## src/rtl/melody_seq.sv

```systemverilog
// melody_seq: plays a melody stored in a writable step memory.
// Each step holds {half-period, beats}. A beat timer advances the steps and a
// divider produces the square-wave tone output on nota.
// Optional feature macro: MELODY_GAP_EN. When defined, the final GAP_CLKS
// cycles of each step are silent so that repeated notes sound separate.
// Ports:
//   clk, rst              clock, asynchronous active-high reset
//   start, stop           begin playback from step 0 / abort playback
//   loop_en               restart at step 0 after the last step
//   length                number of steps to play (clamped to 2**ADDR_W)
//   wr_en, wr_addr,
//   wr_half, wr_beats     step-memory write port (half=0 is a rest, beats=0 acts as 1)
//   nota                  square-wave tone output
//   sel                   current step index
//   busy                  high while loading or playing a step
//   done                  one-cycle pulse at the natural end of a non-looping melody
module melody_seq #(
   parameter int unsigned ADDR_W    = 5,
   parameter int unsigned DIV_W     = 20,
   parameter int unsigned BEAT_W    = 4,
   parameter int unsigned BEAT_CLKS = 6250000,
   parameter int unsigned GAP_CLKS  = 500000
) (
   input  logic              clk,
   input  logic              rst,
   input  logic              start,
   input  logic              stop,
   input  logic              loop_en,
   input  logic [ADDR_W:0]   length,
   input  logic              wr_en,
   input  logic [ADDR_W-1:0] wr_addr,
   input  logic [DIV_W-1:0]  wr_half,
   input  logic [BEAT_W-1:0] wr_beats,
   output logic              nota,
   output logic [ADDR_W-1:0] sel,
   output logic              busy,
   output logic              done
);

   localparam int unsigned DEPTH  = 2 ** ADDR_W;
   localparam int unsigned LEN_W  = ADDR_W + 1;
   localparam int unsigned WORD_W = DIV_W + BEAT_W;
   localparam int unsigned TICK_W = (BEAT_CLKS > 1) ? $clog2(BEAT_CLKS) : 1;

   typedef enum logic [1:0] {S_IDLE, S_LOAD, S_PLAY} state_t;

   logic [WORD_W-1:0] mem [DEPTH];

   state_t            state;
   logic [DIV_W-1:0]  half;
   logic [DIV_W-1:0]  tone_cnt;
   logic [BEAT_W-1:0] beats;
   logic [BEAT_W-1:0] beat_cnt;
   logic [TICK_W-1:0] tick;

   logic [LEN_W-1:0]  len_eff;
   logic [BEAT_W-1:0] beats_m1;
   logic              tick_end;
   logic              step_end;
   logic              more_steps;
   logic              tone_hit;
   logic              gap_next;

   // Step memory write port; contents are deliberately not reset.
   always_ff @(posedge clk) begin
      if (wr_en) mem[wr_addr] <= {wr_half, wr_beats};
   end

   // Step-timing helpers; a zero beat count plays as one beat.
   assign len_eff    = (length > LEN_W'(DEPTH)) ? LEN_W'(DEPTH) : length;
   assign beats_m1   = (beats == '0) ? '0 : beats - BEAT_W'(1);
   assign tick_end   = (tick == TICK_W'(BEAT_CLKS - 1));
   assign step_end   = tick_end && (beat_cnt == beats_m1);
   assign more_steps = ({1'b0, sel} + LEN_W'(1)) < len_eff;
   assign tone_hit   = (tone_cnt == half - DIV_W'(1));

`ifdef MELODY_GAP_EN
   // The next PLAY cycle is inside the gap when at most GAP_CLKS cycles
   // remain after it; split into whole beats plus ticks to avoid a multiply.
   localparam int unsigned GAP_LIM   = GAP_CLKS + 1;
   localparam int unsigned GAP_BEATS = GAP_LIM / BEAT_CLKS;
   localparam int unsigned GAP_REM   = GAP_LIM % BEAT_CLKS;

   logic [BEAT_W-1:0] beats_left;
   assign beats_left = beats_m1 - beat_cnt;
   assign gap_next   = (32'(beats_left) < GAP_BEATS) ||
                       ((32'(beats_left) == GAP_BEATS) &&
                        ((BEAT_CLKS - 32'(tick)) <= GAP_REM));
`else
   logic gap_unused;
   assign gap_unused = (GAP_CLKS == 0);
   assign gap_next   = 1'b0;
`endif

   // Sequencer: state, step index, counters and registered outputs.
   always_ff @(posedge clk or posedge rst) begin
      if (rst) begin
         state    <= S_IDLE;
         nota     <= 1'b0;
         sel      <= '0;
         busy     <= 1'b0;
         done     <= 1'b0;
         half     <= '0;
         beats    <= '0;
         tone_cnt <= '0;
         beat_cnt <= '0;
         tick     <= '0;
      end else begin
         done <= 1'b0;
         if (stop) begin
            state <= S_IDLE;
            nota  <= 1'b0;
            sel   <= '0;
            busy  <= 1'b0;
         end else begin
            case (state)
               S_IDLE: begin
                  nota <= 1'b0;
                  busy <= 1'b0;
                  if (start && (length != '0)) begin
                     sel   <= '0;
                     busy  <= 1'b1;
                     state <= S_LOAD;
                  end
               end
               S_LOAD: begin
                  // Registered read of the current step; a same-cycle write sees old data.
                  {half, beats} <= mem[sel];
                  tone_cnt      <= '0;
                  beat_cnt      <= '0;
                  tick          <= '0;
                  nota          <= 1'b0;
                  state         <= S_PLAY;
               end
               S_PLAY: begin
                  if (gap_next) begin
                     nota <= 1'b0;
                  end else if (half != '0) begin
                     if (tone_hit) begin
                        nota     <= ~nota;
                        tone_cnt <= '0;
                     end else begin
                        tone_cnt <= tone_cnt + DIV_W'(1);
                     end
                  end

                  if (tick_end) begin
                     tick     <= '0;
                     beat_cnt <= beat_cnt + BEAT_W'(1);
                  end else begin
                     tick <= tick + TICK_W'(1);
                  end

                  if (step_end) begin
                     nota <= 1'b0;
                     if (more_steps) begin
                        sel   <= sel + ADDR_W'(1);
                        state <= S_LOAD;
                     end else if (loop_en) begin
                        sel   <= '0;
                        state <= S_LOAD;
                     end else begin
                        sel   <= '0;
                        busy  <= 1'b0;
                        done  <= 1'b1;
                        state <= S_IDLE;
                     end
                  end
               end
               default: state <= S_IDLE;
            endcase
         end
      end
   end

endmodule

```

## config.mk

```make
export PLATFORM = ihp-sg13g2
export DESIGN_NAME = melody_seq
export DESIGN_NICKNAME = d
export VERILOG_FILES = /design/src/rtl/melody_seq.sv
export SDC_FILE = /design/constraint.sdc
export NUM_CORES = 1
export LEC_CHECK = 0
export ABC_AREA = 0
export BUFFER_PORTS_ARGS = -buffer_cell sg13g2_buf_4
export CORE_ASPECT_RATIO = 2
export CORE_MARGIN = 35
export CORE_UTILIZATION = 45
export CTS_CLUSTER_SIZE = 7
export DETAILED_ROUTE_END_ITERATION = 16
export GPL_TIMING_DRIVEN = 0
export PLACE_DENSITY = 0.61
export SLEW_MARGIN = 10
export SYNTH_ARGS = -nofsm -noshare
export SYNTH_HDL_FRONTEND = slang
export SYNTH_SLANG_ARGS = --single-unit
```

## constraint.sdc

```tcl
create_clock -name clk -period 2.4 [get_ports clk]
set_input_delay 0.12 -clock clk [delete_from_list [all_inputs] [get_ports clk]]
set_output_delay 0.12 -clock clk [all_outputs]
set_load 0.005 [all_outputs]
```

* Yosys cells after proc, flatten, opt, wreduce, memory -nomap -nowiden
Memory sizes are Yosys's and may differ from the RTL's. A register that Yosys moved wholly into a read port is not among the register bits.
Cells that the tools add are included.
** Word-level totals
- Register bits :: 57
- Bits in writable memories :: 768
- Input port bits :: 41
- Output and inout port bits :: 8
- Memories :: 1
** Memories
- mem :: words 32, bits a word 24, rd ports 1, clocked after Yosys merged registers in 1, wr ports 1, line 47 : logic [WORD_W-1:0] mem [DEPTH];
** Cells by class
- Add/subtract/negate cells :: 7
- $lt $le $gt $ge :: 2
- Equality and inequality tests :: 13
- Multiplexer cells :: 38
- Bitwise gates (word level) :: 2
- Reductions and logical operators :: 18
** Operator list (count)
- $pmux 23 s2 :: 1
- $mux 20 :: 2
- $pmux 20 s2 :: 1
- $add 23x1->23 const B :: 1
- $eq 23x23->1 const B :: 1
- $mux 23 :: 1
- $add 20x1->20 const B :: 1
- $eq 20x20->1 :: 1
- $mux 5 :: 4
- $reduce_bool 20->1 :: 1
- $sub 20x1->20 const B :: 1
- $mux 1 :: 18
- $ne 3x3->1 const B :: 4
- $reduce_and 3->1 :: 4
- $pmux 5 s2 :: 1
- $mux 4 :: 2
- $ne 4x4->1 const B :: 2
- $pmux 4 s2 :: 1
- $add 5x1->6 const B :: 1
- $gt 6x6->1 const B :: 1
- $lt 6x6->1 :: 1
- $mux 2 :: 3
- $mux 6 :: 1
- $pmux 2 s3 :: 1
- other kinds (18) :: 25

* Logic depth before layout (Yosys ltp)
- Word-level depth :: 7
- Gate-level depth with buffers :: 13
- Gate-level depth less buffers :: 8

* Worst setup path before layout
No wires, ideal clock.
- Path type :: register to register
- Start point :: reg sel[0]
- End point :: reg half[3]
- Arrival :: 1588 ps
- Required time :: 2274 ps
- Setup slack :: 685 ps
- Stages on the path, launching flop included :: 9
- Buffers on the path :: 4
- Cell sequence :: dfrbpq_1 > buf_1 > buf_1 > buf_2 > buf_1 > mux4_1 > mux4_1 > a21oi_1 > o21ai_1
** RTL lines
- start: declaration :: line 35 : output logic [ADDR_W-1:0] sel,
- start signal: assignment :: line 157 : sel <= sel + ADDR_W'(1);
- end signal: assignment :: line 128 : {half, beats} <= mem[sel];
- end: declaration :: line 50 : logic [DIV_W-1:0] half;

==> qor.log <==
INFO  synthesis      ys_seq_area_share=57.37%
INFO  placed_design  detailed_place_hpwl=160.2mm
INFO  timing         timing.max_slew.rel_slack=71.88%
INFO  timing         finalCriticalPeriod=2.296ns
INFO  pwr            static-leakage-power=5092nW
INFO  grt            first_global_vias=26.61k
INFO  drt            dr.first_iter.drc_count=2389
INFO  timing         finClkSkew=0.01428ns
INFO  die            die-area=0.2256mm2
INFO  hold_path      timing.hold.worst.class=input pin to flip-flop
INFO  critical_path  critical_path_start=sel[1]
INFO  timing         worstMarginPinSlew=0.7052ns
INFO  synthesis      synth_seq_cells=849
INFO  die            std_cell_rows=149
INFO  grt            global_route_wire_length_before_repair=267.1mm
INFO  placed_design  place_ws=-0.8776ns
INFO  die            initial_utilization=45.38%
INFO  drt            wl_per_cell=49.96um
INFO  cts            clkSlewWorstSetupHoldPaths=0.02ns
INFO  grt            maximum_number_of_pins_on_one_net_before_global_route_repair=17
INFO  run            cap_viol_max_count=0
INFO  synthesis      synthesis.yosys.warnings=1
INFO  cts            cts_made_buffers=171
INFO  placed_design  dpl.cell_count=3757
INFO  outcome        violations=max-fanout violations
INFO  timing         final-max-slew-violation-count=0
INFO  critical_path  required=2.67ns
INFO  timing         max_freq=435.6MHz
INFO  critical_path  arrival=2.57ns
INFO  synthesis      syn-cell-area=0.07250mm2
INFO  timing         setup_violations=0
INFO  critical_path  timing.critical_path.cells=buf_1, buf_2, buf_1, buf_1, buf_1, mux4_1, mux4_1, a21oi_1, o21ai_1
INFO  drt            routed_via_count=27.03k
INFO  drt            avgViaCountPerCell=6.819
INFO  cts            cts_num_sinks=849
INFO  critical_path  slowest_stage=sg13g2_buf_1
INFO  critical_path  rr_startpoint=sel[1]
INFO  die            die_width=353.8um
INFO  outcome        run_status=complete, but fails checks
INFO  cts            clockRootBuffer=sg13g2_buf_16
INFO  grt            grt_antenna_before_repair=3
INFO  critical_path  cpMostUsedCell=sg13g2_buf_1
INFO  timing         report.final.hold_viol_count=0
INFO  drt            final_antenna_net_count=0
INFO  grt            overflow=0
INFO  cells_and_area post_route_cells_drive_above_1_share=7.092%
INFO  cells_and_area mostFrequentLayoutCell=sg13g2_dfrbpq_1
INFO  timing         rsz0062_at_grt=false
INFO  cts            cts_max_path_buffers=4
INFO  die            die-height=637.7um
INFO  synthesis      postSynthAreaPerCell=26.35um2
INFO  pwr            irDropWorstVdd=12170uV
INFO  drt            detail_route.drc_violations=0
INFO  cells_and_area finalNonFillerCells=3964
INFO  placed_design  place.gp.congestion=0.4905
INFO  critical_path  cp_num_buf_inv=5
INFO  cts            tritoncts_clock_tree=done
INFO  drt            first_pass_iters=7
INFO  die            tap_cells=0
INFO  cts            clock_latency=0.41ns
INFO  die            core_region_area=0.1598mm2
INFO  placed_design  port_buffers=19
INFO  cells_and_area most-common-layout-cells=sg13g2_dfrbpq_1 (849), sg13g2_mux2_1 (780), sg13g2_tiehi (768), sg13g2_buf_1 (499), sg13g2_mux4_1 (240)
INFO  drt            routed_wl=198.1mm
INFO  pwr            power-per-cell-area=491.8mW/mm2
INFO  critical_path  crit_path_start_kind=flip-flop
INFO  timing         period_share=95.65%
INFO  timing         max_fanout_violation_count=1
INFO  critical_path  critical-path-top-delay-family=buffers and inverters
INFO  cells_and_area syn_to_final_growth=22.46%
INFO  grt            grt_use_total=11.17%
INFO  critical_path  critical_path.max_fanout=8
INFO  die            boundaryPins=49
INFO  timing         fin_ws=0.1044ns
INFO  critical_path  crit_path_max_incr_delay=0.41ns
INFO  synthesis      synth.distinct_cells=34
INFO  hold_path      source_of_the_worst_hold_timing_path=length[5]
INFO  cts            post-cts-setup-buffers=0
INFO  cts            ctsHtreeMaxLevel=5
INFO  cells_and_area nets=3998
INFO  synthesis      syn_inst=2752
INFO  critical_path  endpoint_kind=flip-flop
INFO  synthesis      synth_flop_cell=sg13g2_dfrbpq_1
INFO  critical_path  critical_path_class=flip-flop to flip-flop
[layer usage]
layer | wire, um | vias to the layer above | part of all wire [%] | track usage, %
Metal5 | 24 | - | 0.012 | 0
Metal4 | 21960 | 10 | 11 | 3.085
Metal3 | 60930 | 1171 | 31 | 12.15
Metal2 | 115100 | 13247 | 58 | 31.81
Metal1 | - | 12601 | - | -
[area by class of cell]
class                   count  area, um2
diodes                      2      10.89
plain buffers             351       2662
clock buffers             178       8074
fillers                  7953      70990
inverters                  24      130.6
multi-input cells        1527      28200
flip-flops and latches    849      41590
tie cells                 768       5574
repair buffers            265       2542
[kinds of logic after synthesis]
logic type                synth area share, %
DFF                                     57.37
AOI/OAI and AO/OA                       1.459
muxes                                   32.13
xor gates and xnor gates               0.9810
and+or+nand+nor                         4.249
buffers and inverters                   3.801
other                                 0.01001
[tightest hold or removal path: cells and delay by family]
| family | cells | cell delay, ns |
|---|---|---|
| compound gates | 3 | 0.24 |
| buf+inv | 2 | 0.12 |
[power breakdown]
part	internal, mW	switching (mW)	total [mW]
combinational	2.30	1.99	4.29
sequential	22.7	0.966	23.7
clock	10.8	4.88	15.7
[registers in the layout, summed over array words and instances, names as in the netlist]
signal and count:
half 20, beat_cnt 4, tone_cnt 20, nota 1
busy 1, tick 23, beats 4, state 2
mem 768, sel 5, done 1
[through the flow]
stage / TNS [ns] / utilization, % / hold WS [ns] / area [um2] / total power [mW]
final: 0 / 55.57 / 0.1171 / 88780 / 43.67
after global routing: 0 / 55.56 / 0.04255 / 88770 / 44.68
after CTS: 0 / 55.50 / 0.04209 / 88670 / 43.61
after detailed placement: -17.86 / 50.03 / 0.3092 / 79930 / 28.02
after global placement: -14.01 / 49.03 / 0.3078 / 78340 / 27.64
after floorplan: 0 / - / 0.2610 / 78070 / 26.50
[timing repair]
action                                  in CTS  in global routing
cloned                                       0                  0
endpoints found under the hold margin       46                  0
resized for setup                           64                 23
hold buffers                                27                  0
endpoints found under the setup margin      24                 26
[final timing paths]
check                              end  slack (ns)  cells after the start
max reg2reg                   half[19]        0.10                      9
min reg2reg                  mem[3][8]        0.31                      1
min                               busy        0.12                      5
min in group asynchronous      tick[4]        0.21                      3
max                           half[19]        0.10                      9
max in group asynchronous  tone_cnt[1]        1.54                      5
[cell usage after synthesis (6+ instances only)]
library cell | number | area (um2)
sg13g2_nand2b_1 | 20 | 181.4
sg13g2_buf_2 | 18 | 163.3
sg13g2_nand2_1 | 77 | 558.8
sg13g2_a21oi_1 | 39 | 353.8
sg13g2_inv_1 | 24 | 130.6
sg13g2_nand3_1 | 34 | 308.4
sg13g2_a21o_1 | 7 | 88.91
sg13g2_or2_1 | 8 | 72.58
sg13g2_xor2_1 | 24 | 348.4
sg13g2_and3_1 | 8 | 101.6
sg13g2_nor2_1 | 87 | 631.4
sg13g2_o21ai_1 | 55 | 499.0
sg13g2_nand3b_1 | 6 | 76.20
sg13g2_and2_1 | 8 | 72.58
sg13g2_mux4_1 | 240 | 9145
sg13g2_xnor2_1 | 25 | 362.9
sg13g2_dfrbpq_1 | 849 | 41590
sg13g2_or4_1 | 7 | 101.6
sg13g2_mux2_1 | 780 | 14150
sg13g2_nor2b_1 | 28 | 254.0
sg13g2_nor3_1 | 16 | 145.2
sg13g2_buf_1 | 328 | 2380
sg13g2_nand4_1 | 21 | 228.6
sg13g2_nor4_1 | 17 | 185.1
Power figures use the tool's default switching activity.
